<file path="config.mk">
export PLATFORM = ihp-sg13g2
export DESIGN_NAME = march_bist_ctrl_flat
export DESIGN_NICKNAME = d
export VERILOG_FILES = /design/src/rtl/march_bist_ctrl_pkg.sv /design/src/rtl/march_bist_ctrl_if.sv /design/src/rtl/march_bist_ctrl_cmp_pipe.sv /design/src/rtl/march_bist_ctrl.sv /design/src/flat_wrapper.sv
export SDC_FILE = /design/constraint.sdc
export NUM_CORES = 1
export LEC_CHECK = 0
export ABC_AREA = 1
export BUFFER_PORTS_ARGS = -buffer_cell sg13g2_buf_2
export CAP_MARGIN = 10
export CORE_ASPECT_RATIO = 0.8
export CORE_MARGIN = 22
export CORE_UTILIZATION = 58
export DETAILED_ROUTE_END_ITERATION = 10
export HOLD_SLACK_MARGIN = 0.02
export PLACE_DENSITY = 0.85
export SLEW_MARGIN = 5
export SYNTH_ARGS = -nofsm -noshare
export SYNTH_HDL_FRONTEND = slang
export SYNTH_HIERARCHICAL = 1
export SYNTH_SLANG_ARGS = --single-unit
</file>
<file path="constraint.sdc">
create_clock -name clk -period 1.35 [get_ports clk]
set_input_delay 0.0675 -clock clk [delete_from_list [all_inputs] [get_ports clk]]
set_output_delay 0.0675 -clock clk [all_outputs]
set_load 0.02 [all_outputs]
</file>
<file path="src/rtl/march_bist_ctrl_pkg.sv">
// Shared types and March C- element tables for the memory BIST sequencer.
package march_pkg;

    typedef enum logic [1:0] {
        ST_IDLE  = 2'd0,
        ST_RUN   = 2'd1,
        ST_DRAIN = 2'd2,
        ST_DONE  = 2'd3
    } state_e;

    localparam int         NUM_ELEMS = 6;
    localparam logic [2:0] LAST_ELEM = 3'd5;

    // Per-element tables, bit i belongs to element Ei.
    // Direction: 1 = descending (E3, E4).
    localparam logic [NUM_ELEMS-1:0] ELEM_DESC    = 6'b011000;
    // Two ops per address for E1..E4, one op for E0 and E5.
    localparam logic [NUM_ELEMS-1:0] ELEM_TWO_OPS = 6'b011110;
    // First op is a write only in E0; second op is always a write.
    localparam logic [NUM_ELEMS-1:0] OP0_WRITE    = 6'b000001;
    localparam logic [NUM_ELEMS-1:0] OP1_WRITE    = 6'b011110;
    // Data polarity (expected for reads, stored for writes).
    localparam logic [NUM_ELEMS-1:0] OP0_POL      = 6'b010100;
    localparam logic [NUM_ELEMS-1:0] OP1_POL      = 6'b001010;

    // Look up one element's bit in a table; out-of-range elements read as 0.
    function automatic logic elem_bit(input logic [NUM_ELEMS-1:0] tbl, input logic [2:0] elem);
        logic b;
        case (elem)
            3'd0:    b = tbl[0];
            3'd1:    b = tbl[1];
            3'd2:    b = tbl[2];
            3'd3:    b = tbl[3];
            3'd4:    b = tbl[4];
            3'd5:    b = tbl[5];
            default: b = 1'b0;
        endcase
        return b;
    endfunction

    function automatic logic op_is_write(input logic [2:0] elem, input logic op);
        return op ? elem_bit(OP1_WRITE, elem) : elem_bit(OP0_WRITE, elem);
    endfunction

    function automatic logic op_pol(input logic [2:0] elem, input logic op);
        return op ? elem_bit(OP1_POL, elem) : elem_bit(OP0_POL, elem);
    endfunction

endpackage

</file>
<file path="src/rtl/march_bist_ctrl_if.sv">
// Single-port memory bus between the BIST controller and the memory under test.
interface march_bist_ctrl_if #(
    parameter int DATA_WIDTH = 8,
    parameter int ADDR_WIDTH = 4
);
    logic                  mem_write_read;
    logic [ADDR_WIDTH-1:0] mem_address;
    logic [DATA_WIDTH-1:0] mem_wdata;
    logic [DATA_WIDTH-1:0] mem_rdata;

    modport master (output mem_write_read, output mem_address, output mem_wdata, input mem_rdata);
    modport slave  (input mem_write_read, input mem_address, input mem_wdata, output mem_rdata);
endinterface

</file>
<file path="src/rtl/march_bist_ctrl_cmp_pipe.sv">
// Two-stage expected-data pipeline aligned to the memory's read latency,
// with mismatch detection, first-failure capture and a saturating fail counter.
module march_cmp_pipe
    import march_pkg::*;
#(
    parameter int DATA_WIDTH = 8,
    parameter int ADDR_WIDTH = 4
) (
    input  logic                  clk,
    input  logic                  rst,
    input  logic                  clr,
    input  logic                  push_valid,
    input  logic [ADDR_WIDTH-1:0] push_addr,
    input  logic [2:0]            push_elem,
    input  logic [DATA_WIDTH-1:0] push_exp,
    input  logic [DATA_WIDTH-1:0] rdata,
    output logic                  fail,
    output logic [ADDR_WIDTH-1:0] fail_addr,
    output logic [2:0]            fail_elem,
    output logic [DATA_WIDTH-1:0] fail_data,
    output logic [ADDR_WIDTH+3:0] fail_count
);

    localparam logic [ADDR_WIDTH+3:0] CNT_MAX = {(ADDR_WIDTH+4){1'b1}};
    localparam logic [ADDR_WIDTH+3:0] CNT_ONE = {{(ADDR_WIDTH+3){1'b0}}, 1'b1};

    logic                  s1_valid_q, s2_valid_q;
    logic [ADDR_WIDTH-1:0] s1_addr_q, s2_addr_q;
    logic [2:0]            s1_elem_q, s2_elem_q;
    logic [DATA_WIDTH-1:0] s1_exp_q, s2_exp_q;

    logic                  fail_d, fail_q;
    logic [ADDR_WIDTH-1:0] fail_addr_d, fail_addr_q;
    logic [2:0]            fail_elem_d, fail_elem_q;
    logic [DATA_WIDTH-1:0] fail_data_d, fail_data_q;
    logic [ADDR_WIDTH+3:0] fail_count_d, fail_count_q;
    logic                  mismatch_s;

    // Score the read whose data is on rdata now; keep only the first failure's details.
    always_comb begin
        mismatch_s   = s2_valid_q && (rdata != s2_exp_q);
        fail_d       = fail_q;
        fail_addr_d  = fail_addr_q;
        fail_elem_d  = fail_elem_q;
        fail_data_d  = fail_data_q;
        fail_count_d = fail_count_q;
        if (clr) begin
            fail_d       = 1'b0;
            fail_addr_d  = {ADDR_WIDTH{1'b0}};
            fail_elem_d  = 3'd0;
            fail_data_d  = {DATA_WIDTH{1'b0}};
            fail_count_d = {(ADDR_WIDTH+4){1'b0}};
        end else if (mismatch_s) begin
            if (fail_count_q != CNT_MAX) begin
                fail_count_d = fail_count_q + CNT_ONE;
            end else begin
                fail_count_d = fail_count_q;
            end
            if (!fail_q) begin
                fail_d      = 1'b1;
                fail_addr_d = s2_addr_q;
                fail_elem_d = s2_elem_q;
                fail_data_d = rdata;
            end else begin
                fail_d = fail_q;
            end
        end else begin
            fail_d = fail_q;
        end
    end

    // Shift the compare pipeline every cycle and register the results.
    always_ff @(posedge clk) begin
        if (rst) begin
            s1_valid_q   <= 1'b0;
            s2_valid_q   <= 1'b0;
            s1_addr_q    <= {ADDR_WIDTH{1'b0}};
            s2_addr_q    <= {ADDR_WIDTH{1'b0}};
            s1_elem_q    <= 3'd0;
            s2_elem_q    <= 3'd0;
            s1_exp_q     <= {DATA_WIDTH{1'b0}};
            s2_exp_q     <= {DATA_WIDTH{1'b0}};
            fail_q       <= 1'b0;
            fail_addr_q  <= {ADDR_WIDTH{1'b0}};
            fail_elem_q  <= 3'd0;
            fail_data_q  <= {DATA_WIDTH{1'b0}};
            fail_count_q <= {(ADDR_WIDTH+4){1'b0}};
        end else begin
            s1_valid_q   <= push_valid;
            s1_addr_q    <= push_addr;
            s1_elem_q    <= push_elem;
            s1_exp_q     <= push_exp;
            s2_valid_q   <= s1_valid_q;
            s2_addr_q    <= s1_addr_q;
            s2_elem_q    <= s1_elem_q;
            s2_exp_q     <= s1_exp_q;
            fail_q       <= fail_d;
            fail_addr_q  <= fail_addr_d;
            fail_elem_q  <= fail_elem_d;
            fail_data_q  <= fail_data_d;
            fail_count_q <= fail_count_d;
        end
    end

    assign fail       = fail_q;
    assign fail_addr  = fail_addr_q;
    assign fail_elem  = fail_elem_q;
    assign fail_data  = fail_data_q;
    assign fail_count = fail_count_q;

endmodule

</file>
<file path="src/rtl/march_bist_ctrl.sv">
// March C- BIST sequencer: walks the six elements one op per cycle and feeds
// the compare pipeline. A lookahead pointer (p_*) always names the op for the
// next cycle so both the op registers and the one-cycle-early write data stay registered.
module march_bist_ctrl
    import march_pkg::*;
#(
    parameter int DATA_WIDTH = 8,
    parameter int ADDR_WIDTH = 4,
    parameter int CAPACITY   = 15
) (
    input  logic                  clk,
    input  logic                  rst,
    input  logic                  start,
    output logic                  busy,
    output logic                  done,
    output logic                  fail,
    output logic [ADDR_WIDTH-1:0] fail_addr,
    output logic [2:0]            fail_elem,
    output logic [DATA_WIDTH-1:0] fail_data,
    output logic [ADDR_WIDTH+3:0] fail_count,
    march_bist_ctrl_if.master     mem
);

    localparam logic [ADDR_WIDTH-1:0] CAP_A  = ADDR_WIDTH'(CAPACITY);
    localparam logic [ADDR_WIDTH-1:0] ADDR_1 = ADDR_WIDTH'(1);

    state_e                state_d, state_q;
    logic [2:0]            p_elem_d, p_elem_q;
    logic [ADDR_WIDTH-1:0] p_addr_d, p_addr_q;
    logic                  p_op_d, p_op_q;
    logic                  last_d, last_q;
    logic                  drain_d, drain_q;
    logic                  wr_d, wr_q;
    logic [ADDR_WIDTH-1:0] addr_d, addr_q;
    logic [DATA_WIDTH-1:0] wdata_d, wdata_q;
    logic                  rd_valid_d, rd_valid_q;
    logic [2:0]            op_elem_d, op_elem_q;
    logic                  op_exp_d, op_exp_q;
    logic                  busy_d, busy_q;
    logic                  done_d, done_q;

    logic                  p_two_s, p_desc_s, p_wr_s, p_pol_s, at_end_s, p_last_s;
    logic [2:0]            nx_elem_s;
    logic [ADDR_WIDTH-1:0] nx_addr_s;
    logic                  nx_op_s, nx_pol_s;
    logic                  load_s, accept_s;

    // Decode the lookahead op and work out the op that follows it.
    always_comb begin
        p_two_s   = elem_bit(ELEM_TWO_OPS, p_elem_q);
        p_desc_s  = elem_bit(ELEM_DESC, p_elem_q);
        p_wr_s    = op_is_write(p_elem_q, p_op_q);
        p_pol_s   = op_pol(p_elem_q, p_op_q);
        at_end_s  = p_desc_s ? (p_addr_q == {ADDR_WIDTH{1'b0}}) : (p_addr_q == CAP_A);
        nx_elem_s = p_elem_q;
        nx_addr_s = p_addr_q;
        nx_op_s   = 1'b0;
        if (p_two_s && !p_op_q) begin
            nx_op_s = 1'b1;
        end else if (at_end_s) begin
            nx_elem_s = p_elem_q + 3'd1;
            nx_addr_s = elem_bit(ELEM_DESC, nx_elem_s) ? CAP_A : {ADDR_WIDTH{1'b0}};
        end else if (p_desc_s) begin
            nx_addr_s = p_addr_q - ADDR_1;
        end else begin
            nx_addr_s = p_addr_q + ADDR_1;
        end
        p_last_s = (p_elem_q == LAST_ELEM) && at_end_s && !(p_two_s && !p_op_q);
        nx_pol_s = op_pol(nx_elem_s, nx_op_s);
    end

    // Sequencer FSM: next state, lookahead advance and next memory op.
    always_comb begin
        state_d    = state_q;
        p_elem_d   = p_elem_q;
        p_addr_d   = p_addr_q;
        p_op_d     = p_op_q;
        last_d     = last_q;
        drain_d    = 1'b0;
        wr_d       = 1'b0;
        addr_d     = {ADDR_WIDTH{1'b0}};
        wdata_d    = {DATA_WIDTH{1'b0}};
        rd_valid_d = 1'b0;
        op_elem_d  = op_elem_q;
        op_exp_d   = op_exp_q;
        load_s     = 1'b0;
        accept_s   = 1'b0;
        case (state_q)
            ST_IDLE, ST_DONE: begin
                last_d = 1'b0;
                if (start) begin
                    state_d  = ST_RUN;
                    accept_s = 1'b1;
                    load_s   = 1'b1;
                end else begin
                    state_d = state_q;
                end
            end
            ST_RUN: begin
                if (last_q) begin
                    state_d  = ST_DRAIN;
                    last_d   = 1'b0;
                    p_elem_d = 3'd0;
                    p_addr_d = {ADDR_WIDTH{1'b0}};
                    p_op_d   = 1'b0;
                end else begin
                    load_s = 1'b1;
                end
            end
            ST_DRAIN: begin
                drain_d = 1'b1;
                if (drain_q) begin
                    state_d = ST_DONE;
                end else begin
                    state_d = ST_DRAIN;
                end
            end
            default: begin
                state_d = ST_IDLE;
            end
        endcase
        if (load_s) begin
            wr_d       = p_wr_s;
            addr_d     = p_addr_q;
            wdata_d    = {DATA_WIDTH{nx_pol_s}};
            rd_valid_d = !p_wr_s;
            op_elem_d  = p_elem_q;
            op_exp_d   = p_pol_s;
            p_elem_d   = nx_elem_s;
            p_addr_d   = nx_addr_s;
            p_op_d     = nx_op_s;
            last_d     = p_last_s;
        end else begin
            rd_valid_d = 1'b0;
        end
        busy_d = (state_d == ST_RUN) || (state_d == ST_DRAIN) || (state_q == ST_DRAIN);
        done_d = (state_q == ST_DONE) && !start;
    end

    // State, lookahead pointer and registered memory/status outputs.
    always_ff @(posedge clk) begin
        if (rst) begin
            state_q    <= ST_IDLE;
            p_elem_q   <= 3'd0;
            p_addr_q   <= {ADDR_WIDTH{1'b0}};
            p_op_q     <= 1'b0;
            last_q     <= 1'b0;
            drain_q    <= 1'b0;
            wr_q       <= 1'b0;
            addr_q     <= {ADDR_WIDTH{1'b0}};
            wdata_q    <= {DATA_WIDTH{1'b0}};
            rd_valid_q <= 1'b0;
            op_elem_q  <= 3'd0;
            op_exp_q   <= 1'b0;
            busy_q     <= 1'b0;
            done_q     <= 1'b0;
        end else begin
            state_q    <= state_d;
            p_elem_q   <= p_elem_d;
            p_addr_q   <= p_addr_d;
            p_op_q     <= p_op_d;
            last_q     <= last_d;
            drain_q    <= drain_d;
            wr_q       <= wr_d;
            addr_q     <= addr_d;
            wdata_q    <= wdata_d;
            rd_valid_q <= rd_valid_d;
            op_elem_q  <= op_elem_d;
            op_exp_q   <= op_exp_d;
            busy_q     <= busy_d;
            done_q     <= done_d;
        end
    end

    assign mem.mem_write_read = wr_q;
    assign mem.mem_address    = addr_q;
    assign mem.mem_wdata      = wdata_q;
    assign busy               = busy_q;
    assign done               = done_q;

    march_cmp_pipe #(
        .DATA_WIDTH (DATA_WIDTH),
        .ADDR_WIDTH (ADDR_WIDTH)
    ) u_cmp (
        .clk        (clk),
        .rst        (rst),
        .clr        (accept_s),
        .push_valid (rd_valid_q),
        .push_addr  (addr_q),
        .push_elem  (op_elem_q),
        .push_exp   ({DATA_WIDTH{op_exp_q}}),
        .rdata      (mem.mem_rdata),
        .fail       (fail),
        .fail_addr  (fail_addr),
        .fail_elem  (fail_elem),
        .fail_data  (fail_data),
        .fail_count (fail_count)
    );

endmodule
</file>
<file path="src/flat_wrapper.sv">
// flat-port wrapper written by rule: the top's interface ports become plain ports
module march_bist_ctrl_flat import march_pkg::*;
#(
    parameter int DATA_WIDTH = 8,
    parameter int ADDR_WIDTH = 4,
    parameter int CAPACITY   = 15
)
  (clk, rst, start, busy, done, fail, fail_addr, fail_elem, fail_data, fail_count, mem_mem_write_read, mem_mem_address, mem_mem_wdata, mem_mem_rdata);
  march_bist_ctrl_if #(.DATA_WIDTH(DATA_WIDTH), .ADDR_WIDTH(ADDR_WIDTH)) mem_i ();
  input  logic clk;
  input  logic rst;
  input  logic start;
  output logic busy;
  output logic done;
  output logic fail;
  output logic [ADDR_WIDTH-1:0] fail_addr;
  output logic [2:0] fail_elem;
  output logic [DATA_WIDTH-1:0] fail_data;
  output logic [ADDR_WIDTH+3:0] fail_count;
  output wire logic [$bits(mem_i.mem_write_read)-1:0] mem_mem_write_read;
  output wire logic [$bits(mem_i.mem_address)-1:0] mem_mem_address;
  output wire logic [$bits(mem_i.mem_wdata)-1:0] mem_mem_wdata;
  input wire logic [$bits(mem_i.mem_rdata)-1:0] mem_mem_rdata;
  assign mem_mem_write_read = mem_i.mem_write_read;
  assign mem_mem_address = mem_i.mem_address;
  assign mem_mem_wdata = mem_i.mem_wdata;
  assign mem_i.mem_rdata = mem_mem_rdata;
  march_bist_ctrl #(.DATA_WIDTH(DATA_WIDTH), .ADDR_WIDTH(ADDR_WIDTH), .CAPACITY(CAPACITY)) u_core (.clk(clk), .rst(rst), .start(start), .busy(busy), .done(done), .fail(fail), .fail_addr(fail_addr), .fail_elem(fail_elem), .fail_data(fail_data), .fail_count(fail_count), .mem(mem_i));
endmodule
</file>
==> impl_metrics.sql, run 1 <==
INSERT INTO impl_metrics (metric_group, metric, value, unit) VALUES
('outcome', 'status', 'finished with violations', ''),
('outcome', 'violations_in_the_final_reports', 'fanout limit', ''),
('critical_path', 'reg2reg_depth', '10', ''),
('cts', 'cts_buffer_depth', '2', ''),
('sta', 'finalCritPeriodShare', '90.8', '%'),
('sta', 'rsz0062_at_grt', 'yes', ''),
('drt', 'drt-metal2-wl', '5.88', 'mm'),
('synthesis', 'synth.ff_latch_count', '81', ''),
('layout', 'nNetsFinal', '545', ''),
('floorplan', 'core_rows', '24', ''),
('sta', 'actual_transition_at_the_worst_max_transition_pin', '275', 'ps'),
('synthesis', 'synth-warning-count', '5', ''),
('floorplan', 'top_level_ports', '50', ''),
('power', 'post-layout-total-power', '0.00503', 'W'),
('synthesis', 'synth_comb_area_leader', 'simple AND/OR/NAND/NOR gates', ''),
('synthesis', 'synth_sequential_area_ratio', '60.7', '%'),
('grt', 'antenna_violations_before_repair', '0', ''),
('floorplan', 'tap_cells', '0', ''),
('min_path', 'min-delay-start', 'start', ''),
('drt', 'wirelength', '10.3', 'mm'),
('synthesis', 'post-synth-top-area-fraction', '60.7', '%'),
('cts', 'cts.repair_timing.setup_buffer_count', '0', ''),
('critical_path', 'reg2reg_from', 'u_core/state_q[1]', ''),
('drt', 'postRouteAntennaNets', '0', ''),
('sta', 'relSlewSlack', '89.0', '%'),
('cts', 'cts_num_sinks', '81', ''),
('synthesis', 'post_synth_xor_area_fraction', '2.89', '%'),
('synthesis', 'ys_types', '25', ''),
('sta', 'final_hold_viol_count', '0', ''),
('min_path', 'holdPathEnd', 'u_core/done', ''),
('power', 'share_clk_of_total_power', '30.9', '%'),
('floorplan', 'die_footprint', '22600', 'um^2'),
('place', 'portBuffers', '49', ''),
('critical_path', 'worst_r2r_endpoint', 'u_core/last_q', ''),
('drt', 'viasPerCell', '4.86', ''),
('drt', 'metal4_wirelength', '247', 'um'),
('grt', 'grt_first_pass_wirelength', '16.7', 'mm'),
('drt', 'drc_marker_count_from_the_first_detailed_route_iteration', '160', ''),
('synthesis', 'synthesis.area_per_instance', '17.2', 'um^2'),
('synthesis', 'synthTopCellsByArea', 'sg13g2_dfrbpq_1, sg13g2_nor2_1, sg13g2_nor2b_1', ''),
('grt', 'global_route.usage.total', '6.40', '%'),
('grt', 'grt_pass1_vias', '2714', ''),
('power', 'switching_share', '15.0', '%'),
('power', 'leakagePower', '216', 'nW'),
('layout', 'filler_cell_count', '449', ''),
('synthesis', 'synthDominantAreaCellType', 'sg13g2_dfrbpq_1', ''),
('floorplan', 'floorplan.initialDensity', '60.8', '%'),
('critical_path', 'cp_data_required_time', '1570', 'ps'),
('synthesis', 'post_synthesis_cell_area', '6540', 'um^2'),
('drt', 'post_drt_wl_per_cell', '18.8', 'um'),
('floorplan', 'design.core.area', '10800', 'um^2'),
('grt', 'pin_count_of_the_biggest_net_entering_global_routing', '17', ''),
('place', 'detailedPlacementHpwl', '7.80', 'mm'),
('synthesis', 'synth_compound_gate_area_share', '4.14', '%'),
('grt', 'overflow', '0', ''),
('cts', 'cts_root_buffer', 'sg13g2_buf_4', ''),
('sta', 'finalSetupViolCount', '0', ''),
('sta', 'drv_fanout', '1', ''),
('critical_path', 'worst-setup-path-type', 'flip-flop to flip-flop', ''),
('power', 'total_switching_power', '0.000754', 'W'),
('critical_path', 'timing.critical_path.cells', 'inv_1, nor2_1, inv_1, nand2_1, nand2b_1, nand2_1, inv_1, nand2_1, nor3_1, a21o_1', ''),
('drt', 'drt_pre_antenna_iters', '4', ''),
('cts', 'tritoncts.num_buffers', '17', ''),
('power', 'p_per_area', '620', 'nW/um^2'),
('sta', 'hold_ws', '247', 'ps'),
('critical_path', 'crit_path_end_kind', 'flip-flop', ''),
('power', 'p_int', '0.00428', 'W'),
('synthesis', 'synth_simple_gate_area_share', '26.2', '%'),
('synthesis', 'netlist_instances', '379', ''),
('critical_path', 'critical_path_arrival', '1440', 'ps'),
('drt', 'drt_drc_violations_left', '0', '');
## Yosys cell counts (all sizes together)
master	count
nor2b	38
nand4	7
and2	4
xnor2	13
a21oi	16
nand3	13
nor3	22
a21o	2
nor2	69
buf	19
o21ai	11
nand2	52
nand2b	1
inv	29
dfrbpq	81
tiehi	2
## cell type report
class	count	area [um^2]	area share, %
clock buffers	17	392	4.83
clock inverters	15	81.6	1.01
inverters	29	163	2.01
multi-input cells	248	2170	26.8
flip-flops and latches	81	3970	49.0
tie cells	81	588	7.25
repair buffers	76	744	9.17
## power by group through the flow
| stage | Combinational, W | Sequential [W] | Clock, W |
|---|---|---|---|
| finish | 0.000183 | 0.00330 | 0.00155 |
| global route | 0.000205 | 0.00330 | 0.00168 |
| CTS | 0.000178 | 0.00329 | 0.00159 |
| detailed placement | 0.000160 | 0.00333 | 0 |
| global placement | 0.000154 | 0.00333 | 0 |
| floorplan | 0.000103 | 0.00333 | 0 |
## what timing repair did
item	4_1_cts	5_1_grt
resized for setup	0	2
endpoints found under the setup margin	0	6
endpoints found under the hold margin	14	0
hold buffers	10	0
## layout by cell type (no fill, tap or decap), drive strengths merged
cell | Yosys | routed
a21o | 2 | 2
buf | 19 | 83
o21ai | 11 | 11
nor3 | 22 | 22
tiehi | 2 | 81
nand4 | 7 | 7
xnor2 | 13 | 13
and2 | 4 | 4
inv | 29 | 44
nand2b | 1 | 1
nand3 | 13 | 13
nor2b | 38 | 38
nor2 | 69 | 69
a21oi | 16 | 16
nand2 | 52 | 52
dfrbpq | 81 | 81
dlygate4sd3 | 0 | 10
## state kept, by name, indices dropped and copies added, names as in the netlist, 4 cells and up
name                     count
u_core/u_cmp/s2_exp_q        8
u_core/u_cmp/fail_addr       4
u_core/u_cmp/s1_addr_q       4
u_core/mem.mem_address       4
u_core/u_cmp/fail_count      8
u_core/u_cmp/s2_addr_q       4
u_core/u_cmp/s1_exp_q        8
u_core/u_cmp/fail_data       8
u_core/p_addr_q              4
## per-layer routing
metal	global-route usage [%]	up-vias	part of all wire [%]
Metal1	-	1499	-
Metal2	16.4	1120	57
Metal3	9.73	40	41
Metal4	0.300	0	2.4
Metal5	0	-	0
## worst max-delay path by stage
| stage | from | to | slack [ps] | cells past startpoint |
|---|---|---|---|---|
| global route | u_core/state_q[1] | u_core/last_q | -3 | 10 |
| global placement | u_core/p_elem_q[2] | u_core/p_elem_q[2] | 160 | 9 |
| CTS | u_core/p_elem_q[1] | u_core/p_elem_q[2] | 110 | 9 |
| detailed placement | u_core/p_elem_q[1] | u_core/p_elem_q[2] | 120 | 9 |
| floorplan | u_core/p_elem_q[0] | u_core/p_elem_q[2] | 240 | 11 |
| finish | u_core/state_q[1] | u_core/last_q | 120 | 10 |
## worst register-to-register path, stage by stage (launching register included)
cell and delay [ps]:
sg13g2_dfrbpq_1 190, sg13g2_inv_1 40, sg13g2_nor2_1 30, sg13g2_inv_1 80, sg13g2_nand2_1 100, sg13g2_nand2b_1 80
sg13g2_nand2_1 130, sg13g2_inv_1 150, sg13g2_nand2_1 100, sg13g2_nor3_1 120, sg13g2_a21o_1 90
## stage by stage
stage | setup WS (ps) | utilization (%) | TNS (ps) | std cells | cell area, um^2
2_1_floorplan | 240 | - | 0 | 458 | 7110
3_3_place_gp | 163 | 69.5 | 0 | 505 | 7470
3_5_place_dp | 116 | 69.5 | 0 | 505 | 7470
4_1_cts | 111 | 75.4 | 0 | 547 | 8110
5_1_grt | -3.16 | 75.4 | -3.16 | 547 | 8110
6_report | 125 | 75.4 | 0 | 547 | 8110
## cells by family after synthesis
family / count (synthesis)
AO/OA/AOI/OAI: 29
XOR/XNOR: 13
buffers and inverters: 48
flip-flops: 81
other: 2
AND/OR/NAND/NOR: 206
No activity file was read; power rests on OpenSTA's default activity.
==> run 2, diff against run 1 <==
--- a/config.mk
+++ b/config.mk
@@ -9,11 +9,11 @@
 export BUFFER_PORTS_ARGS = -buffer_cell sg13g2_buf_2
 export CAP_MARGIN = 10
 export CORE_ASPECT_RATIO = 0.8
-export CORE_MARGIN = 22
 export CORE_UTILIZATION = 58
 export DETAILED_ROUTE_END_ITERATION = 10
 export HOLD_SLACK_MARGIN = 0.02
 export PLACE_DENSITY = 0.85
+export RECOVER_POWER = 50
 export SLEW_MARGIN = 5
 export SYNTH_ARGS = -nofsm -noshare
 export SYNTH_HDL_FRONTEND = slang
==> run 2 against run 1 <==
Compared with the run above: the run still ends with fanout limit unresolved; hold slack better by 7.4 ps; power about the same; clock power about the same; sequential power about the same; clock skew up 1.3 ps; non-clock buffer count up 2; first-iteration DRC count up 35%; global-route usage up 0.78 points; critical path type unchanged; highest routed layer unchanged.
==> impl_metrics.sql, run 2 (synthesized netlist as in run 1, its figures left out) <==
INSERT INTO impl_metrics (metric_group, metric, value, unit) VALUES
('outcome', 'status', 'finished with violations', ''),
('outcome', 'violations_in_the_final_reports', 'fanout limit', ''),
('sta', 'final_hold_viol_count', '0', ''),
('layout', 'ratio_of_cells_with_drive_above_1_in_the_final_layout', '9.47', '%'),
('cts', 'worstSkewPairLatency', '330', 'ps'),
('layout', 'insertedDiodeCount', '0', ''),
('floorplan', 'top_level_ports', '50', ''),
('floorplan', 'design.core.area', '10700', 'um^2'),
('drt', 'drt-metal2-wl', '5.93', 'mm'),
('critical_path', 'timing.critical_path.fanout_max', '8', ''),
('drt', 'metal4_wirelength', '128', 'um'),
('critical_path', 'critical_path.slowest_cell', 'sg13g2_dfrbpq_2', ''),
('drt', 'postRouteAntennaNets', '0', ''),
('floorplan', 'tap_cells', '0', ''),
('cts', 'cts_root_buffer', 'sg13g2_buf_4', ''),
('grt', 'grt_first_pass_wirelength', '16.5', 'mm'),
('drt', 'drt_pre_antenna_iters', '4', ''),
('floorplan', 'floorplan.initialDensity', '61.0', '%'),
('sta', 'drv_fanout', '1', ''),
('min_path', 'holdCritPathClass', 'flip-flop to flip-flop', ''),
('sta', 'final_tns_setup', '0', 'ps'),
('critical_path', 'worst_path_dominant_cell_family', 'simple AND/OR/NAND/NOR gates', ''),
('layout', 'regArea', '3970', 'um^2'),
('cts', 'cts_tree', 'built', ''),
('layout', 'filler_cell_count', '480', ''),
('cts', 'cts-htree-levels', '4', ''),
('grt', 'pin_count_of_the_biggest_net_entering_global_routing', '17', ''),
('grt', 'grt_pass1_vias', '2733', ''),
('layout', 'commonest_cells_after_routing_fill_and_taps_aside', 'sg13g2_tiehi, sg13g2_dfrbpq_1, sg13g2_nor2_1', ''),
('floorplan', 'die_x', '154', 'um'),
('drt', 'wl_metal3', '4.21', 'mm'),
('power', 'vdd_drop_max', '8.49', 'mV'),
('sta', 'rsz0062_at_grt', 'no', ''),
('sta', 'relSlewSlack', '88.2', '%'),
('drt', 'post_drt_wl_per_cell', '18.7', 'um'),
('critical_path', 'cp_data_required_time', '1570', 'ps'),
('critical_path', 'cpPeakStageDelay', '240', 'ps'),
('critical_path', 'worstPathBufferInverterCount', '1', ''),
('critical_path', 'crit_path_end_kind', 'flip-flop', ''),
('drt', 'routed-via-count', '2716', ''),
('cts', 'tritoncts.num_buffers', '17', ''),
('layout', 'nNetsFinal', '547', ''),
('sta', 'timing.final.crit_period', '1230', 'ps'),
('grt', 'global_route.usage.total', '7.18', '%'),
('drt', 'drc_marker_count_from_the_first_detailed_route_iteration', '216', ''),
('cts', 'cts_buffer_depth', '2', ''),
('cts', 'cts_num_sinks', '81', ''),
('job', 'maxCapViolations', '0', ''),
('critical_path', 'worst-setup-path-type', 'flip-flop to flip-flop', ''),
('sta', 'skew', '4.81', 'ps'),
('cts', 'clk_transition_reported_paths', '30', 'ps'),
('critical_path', 'timing.critical_path.cells', 'inv_4, nand3_1, nand2_2, nand3_1, nand2_2, nand3_1, nor2_2, nand2_2, nand2_1, nor2b_2', ''),
('sta', 'finalSetupViolCount', '0', ''),
('drt', 'wirelength', '10.3', 'mm'),
('drt', 'drt_drc_violations_left', '0', ''),
('grt', 'overflow', '0', ''),
('sta', 'max_fclk', '0.814', 'GHz'),
('place', 'detailedPlacementHpwl', '7.51', 'mm'),
('grt', 'antenna_violations_before_repair', '0', ''),
('critical_path', 'critical_path_arrival', '1440', 'ps'),
('critical_path', 'worstSetupStartpointType', 'flip-flop', ''),
('sta', 'actual_transition_at_the_worst_max_transition_pin', '296', 'ps'),
('drt', 'viasPerCell', '4.95', ''),
('layout', 'layout_commonest_cell', 'sg13g2_tiehi', ''),
('layout', 'layout-area-overhead-vs-synth', '23.3', '%'),
('place', 'portBuffers', '49', ''),
('sta', 'hold_ws', '255', 'ps'),
('layout', 'multi_input_comb_area', '2170', 'um^2'),
('power', 'leakagePower', '207', 'nW'),
('power', 'p_per_area', '624', 'nW/um^2'),
('sta', 'finalCritPeriodShare', '90.9', '%'),
('floorplan', 'die_footprint', '20000', 'um^2'),
('floorplan', 'core_rows', '24', ''),
('floorplan', 'die_height', '130', 'um'),
('place', 'routabilityCongestion', '0.572', ''),
('sta', 'report.final.slew_viol_count', '0', '');
[run 2: cell types whose count changed in the layout (fill, tap and decap cells not counted)]
cell	delta
sg13g2_dfrbpq_2	+1
sg13g2_buf_4	-1
sg13g2_dfrbpq_1	-1
sg13g2_buf_1	+37
sg13g2_buf_2	-34
[run 2: area by class of cell]
class	instances	share of cell area (%)
clock inverters	15	1.01
tie cells	81	7.29
multi-input cells	248	26.9
clock buffers	17	4.86
flip-flops and latches	81	49.3
repair buffers	78	8.55
inverters	29	2.03
[run 2: stage by stage]
step | cells | total power [W] | cell area, um^2 | util (%) | setup slack, ps
floorplan | 458 | 0.00344 | 7110 | - | 240
global placement | 506 | 0.00348 | 7470 | 69.7 | 185
global route | 549 | 0.00518 | 8060 | 75.2 | 0.247
finish | 549 | 0.00503 | 8060 | 75.2 | 122
CTS | 548 | 0.00506 | 8110 | 75.7 | 111
detailed placement | 506 | 0.00349 | 7470 | 69.7 | 122
[run 2: power by group]
| part | internal [W] | switching [W] | total, W |
|---|---|---|---|
| clock network | 0.000926 | 0.000627 | 0.00155 |
| registers | 0.00328 | 0.0000116 | 0.00330 |
| logic | 0.0000640 | 0.000115 | 0.000179 |
[run 2: worst paths after layout]
check	start	to	slack [ps]	depth (start not counted)
worst max register to register	u_core/p_elem_q[2]	u_core/p_elem_q[2]	120	10
worst min register to register	u_core/u_cmp/s1_elem_q[0]	u_core/u_cmp/s2_elem_q[0]	250	1
worst min-delay path	u_core/u_cmp/s1_elem_q[0]	u_core/u_cmp/s2_elem_q[0]	250	1
worst max-delay path	u_core/p_elem_q[2]	u_core/p_elem_q[2]	120	10
[run 2: what timing repair did]
item	4_1_cts	5_1_grt
resized for setup	0	3
hold buffers	10	0
setup endpoints to repair	0	3
hold endpoints to repair	13	0
setup buffers	0	1
[run 2: per-layer routing]
layer / part of all wire [%] / track usage (%)
Metal2: 58 / 18.8
Metal4: 1.2 / 0
Metal5: 0 / 0
Metal3: 41 / 10.8
==> run 3, diff against run 2 <==
--- a/config.mk
+++ b/config.mk
@@ -9,13 +9,12 @@
 export BUFFER_PORTS_ARGS = -buffer_cell sg13g2_buf_2
 export CAP_MARGIN = 10
 export CORE_ASPECT_RATIO = 0.8
-export CORE_UTILIZATION = 58
+export CORE_UTILIZATION = 56
 export DETAILED_ROUTE_END_ITERATION = 10
 export HOLD_SLACK_MARGIN = 0.02
-export PLACE_DENSITY = 0.85
+export PLACE_DENSITY = 0.84
 export RECOVER_POWER = 50
 export SLEW_MARGIN = 5
 export SYNTH_ARGS = -nofsm -noshare
 export SYNTH_HDL_FRONTEND = slang
-export SYNTH_HIERARCHICAL = 1
 export SYNTH_SLANG_ARGS = --single-unit
==> run 3 against run 2 <==
Compared with the run above: the flow still finishes with violations (fanout limit); via count decreased by 11%; maximum frequency fell by 4.6%; setup slack worse by 59 ps; final cell count shrank 12%; wire length down 9.9%; utilization is 1.3 points higher; sequential power decreased by 17%; area after synthesis is 17% lower; power shrank 13%; clock-buffer cell count is the same; largest cell class unchanged.
==> impl_metrics.sql, run 3 <==
INSERT INTO impl_metrics (metric_group, metric, value, unit) VALUES
('sta', 'finalSetupViolCount', '0', ''),
('grt', 'pin_count_of_the_biggest_net_entering_global_routing', '17', ''),
('sta', 'relSlewSlack', '91.4', '%'),
('grt', 'global_route.usage.total', '7.29', '%'),
('layout', 'layout-area-overhead-vs-synth', '28.3', '%'),
('critical_path', 'cp_data_required_time', '1550', 'ps'),
('min_path', 'holdCritPathClass', 'flip-flop to flip-flop', ''),
('cts', 'cts_root_buffer', 'sg13g2_buf_4', ''),
('synthesis', 'synthTopCellsByArea', 'sg13g2_dfrbpq_1, sg13g2_nor2_1, sg13g2_nand2_1', ''),
('layout', 'insertedDiodeCount', '0', ''),
('critical_path', 'reg2reg_depth', '12', ''),
('grt', 'top_usage_layer', 'Metal2', ''),
('place', 'detailedPlacementHpwl', '6.81', 'mm'),
('cts', 'worstSkewPairLatency', '330', 'ps'),
('power', 'leakagePower', '174', 'nW'),
('power', 'vdd_drop_max', '5.65', 'mV'),
('place', 'pre_cts_slack', '58.6', 'ps'),
('drt', 'postRouteAntennaNets', '0', ''),
('grt', 'groute.layer.metal4.usage', '0.0767', '%'),
('floorplan', 'tap_cells', '0', ''),
('synthesis', 'synth_sequential_area_ratio', '60.4', '%'),
('synthesis', 'synthesis.area_per_instance', '16.8', 'um^2'),
('critical_path', 'worst-setup-path-type', 'flip-flop to flip-flop', ''),
('power', 'post-layout-total-power', '0.00440', 'W'),
('sta', 'actual_transition_at_the_worst_max_transition_pin', '215', 'ps'),
('synthesis', 'post-synth-top-area-fraction', '60.4', '%'),
('layout', 'commonest_cells_after_routing_fill_and_taps_aside', 'sg13g2_tiehi, sg13g2_dfrbpq_1, sg13g2_nor2_1', ''),
('critical_path', 'timing.critical_path.fanout_max', '7', ''),
('sta', 'report.final.slew_viol_count', '0', ''),
('floorplan', 'core_rows', '22', ''),
('synthesis', 'netlist_instances', '324', ''),
('layout', 'layout_commonest_cell', 'sg13g2_tiehi', ''),
('synthesis', 'synth-warning-count', '1', ''),
('synthesis', 'ys_types', '27', ''),
('place', 'portBuffers', '49', ''),
('floorplan', 'top_level_ports', '50', ''),
('synthesis', 'post_synthesis_cell_area', '5430', 'um^2'),
('critical_path', 'critical_path_arrival', '1490', 'ps'),
('critical_path', 'worstSetupStartpointType', 'flip-flop', ''),
('critical_path', 'reg2reg_slack', '60', 'ps'),
('sta', 'final_hold_viol_count', '0', ''),
('synthesis', 'yosys.cell_count.top_type', 'sg13g2_dfrbpq_1', ''),
('grt', 'antenna_violations_before_repair', '0', ''),
('min_path', 'holdPathEnd', 'u_core.u_cmp.s2_addr_q[0]', ''),
('floorplan', 'die_x', '145', 'um'),
('cts', 'cts_buffer_depth', '2', ''),
('grt', 'groute.layer.metal3.usage', '10.8', '%'),
('job', 'maxCapViolations', '0', ''),
('sta', 'drv_fanout', '1', ''),
('critical_path', 'reg2reg_from', 'u_core.p_elem_q[0]', ''),
('floorplan', 'die_height', '123', 'um'),
('sta', 'timing.final.crit_period', '1290', 'ps'),
('grt', 'overflow', '0', ''),
('grt', 'grt_pass1_vias', '2422', ''),
('critical_path', 'crit_path_end_kind', 'flip-flop', ''),
('drt', 'wirelength', '9.26', 'mm'),
('min_path', 'min-delay-start', 'u_core.u_cmp.s1_addr_q[0]', ''),
('critical_path', 'worst_r2r_endpoint', 'u_core.p_elem_q[0]', ''),
('sta', 'skew', '5.66', 'ps'),
('drt', 'drc_marker_count_from_the_first_detailed_route_iteration', '127', ''),
('sta', 'postLayoutSetupSlackWorst', '63.6', 'ps'),
('power', 'p_per_area', '631', 'nW/um^2'),
('cts', 'cts-htree-levels', '4', ''),
('synthesis', 'synth.ff_latch_count', '67', ''),
('cts', 'clk_transition_reported_paths', '40', 'ps'),
('synthesis', 'yosys_most_used_dff', 'sg13g2_dfrbpq_1', ''),
('floorplan', 'floorplan.initialDensity', '59.7', '%'),
('drt', 'viasPerCell', '5.00', ''),
('cts', 'tritoncts.num_buffers', '17', ''),
('sta', 'finalCritPeriodShare', '95.3', '%'),
('grt', 'global_route.usage.metal2', '19.3', '%'),
('drt', 'drt_drc_violations_left', '0', ''),
('synthesis', 'synthDominantAreaCellType', 'sg13g2_dfrbpq_1', ''),
('layout', 'nNetsFinal', '484', ''),
('grt', 'grt_first_pass_wirelength', '14.9', 'mm'),
('sta', 'final_tns_setup', '0', 'ps'),
('layout', 'ratio_of_cells_with_drive_above_1_in_the_final_layout', '14.5', '%'),
('sta', 'max_fclk', '0.777', 'GHz'),
('drt', 'routed-via-count', '2420', ''),
('floorplan', 'design.core.area', '9100', 'um^2'),
('cts', 'cts_tree', 'built', ''),
('outcome', 'status', 'finished with violations', ''),
('synthesis', 'synth_common_cells', 'sg13g2_dfrbpq_1, sg13g2_nor2_1, sg13g2_nand2_1', ''),
('cts', 'cts_num_sinks', '67', ''),
('floorplan', 'die_footprint', '17900', 'um^2'),
('outcome', 'violations_in_the_final_reports', 'fanout limit', ''),
('min_path', 'hold_path_depth', '1', ''),
('drt', 'post_drt_wl_per_cell', '19.1', 'um'),
('place', 'routabilityCongestion', '0.547', ''),
('drt', 'drt_pre_antenna_iters', '4', '');
## run 3: changes by cell type after synthesis, sizes merged, moves of 6 or more
cell    previous run  this run
nand2             52        40
nand4              7         1
nor2b             38        25
dfrbpq            81        67
a21oi             16        22
xnor2             13         5
## run 3: report_power, final
group / internal [W] / switching, W
sequential: 0.00273 / 0.0000104
clock: 0.000920 / 0.000565
combinational: 0.0000651 / 0.000107
total: 0.00372 / 0.000683
## run 3: final cells by class
cell class,count,area (um^2)
clock inverters,13,70.8
tie cells,67,486
multi-input cells,210,1830
fillers,394,2130
inverters,31,187
clock buffers,17,392
flip-flops and latches,67,3290
repair buffers,79,715
## run 3: worst max-delay path, stage by stage (launching register included)
cell and delay (ps):
sg13g2_dfrbpq_2 230, sg13g2_inv_2 70, sg13g2_nand2_1 50, sg13g2_nand2_2 90, sg13g2_inv_2 50, sg13g2_nor2_2 40, sg13g2_nand2_2 40, sg13g2_nand2_2 110
sg13g2_nand3_1 90, sg13g2_buf_1 110, sg13g2_buf_1 80, sg13g2_nand3_1 90, sg13g2_a21oi_1 80
## run 3: kinds of logic after synthesis
logic type	after synthesis	synth area share [%]
xor+xnor	6	1.60
flops	67	60.4
buf+inv	46	5.81
other cells	1	0.134
compound gates	34	5.71
simple gates	170	26.3
## run 3: layer usage
metal | wire length, um | vias up | part of all wire (%)
Metal1 | - | 1317 | -
Metal2 | 5210 | 1047 | 56
Metal3 | 3820 | 56 | 41
Metal4 | 224 | 0 | 2.4
Metal5 | 0 | - | 0
## run 3: stage by stage
stage                     utilization, %  instance area, um^2  hold WS [ps]  instances
after floorplan                        -                 5910           185        390
after global placement              69.7                 6340           248        439
after global routing                76.6                 6970           260        484
after CTS                           76.6                 6970           253        479
final                               76.6                 6970           254        484
after detailed placement            69.7                 6340           248        439
## run 3: repair_timing
action,4_1_cts,5_1_grt
endpoints found under the hold margin,14,0
endpoints found under the setup margin,0,16
resized for setup,0,5
hold buffers,10,0
setup buffers,0,5
## run 3: worst max path at each step
stage,cells past startpoint,startpoint,to
after floorplan,11,u_core.u_cmp.fail_count[0],u_core.u_cmp.fail_count[4]
after global placement,8,u_core.state_q[0],u_core.op_elem_q[0]
after detailed placement,10,u_core.p_elem_q[0],u_core.p_elem_q[1]
after CTS,10,u_core.p_elem_q[0],u_core.p_elem_q[1]
after global routing,13,u_core.p_elem_q[1],u_core.p_elem_q[0]
final,12,u_core.p_elem_q[0],u_core.p_elem_q[0]
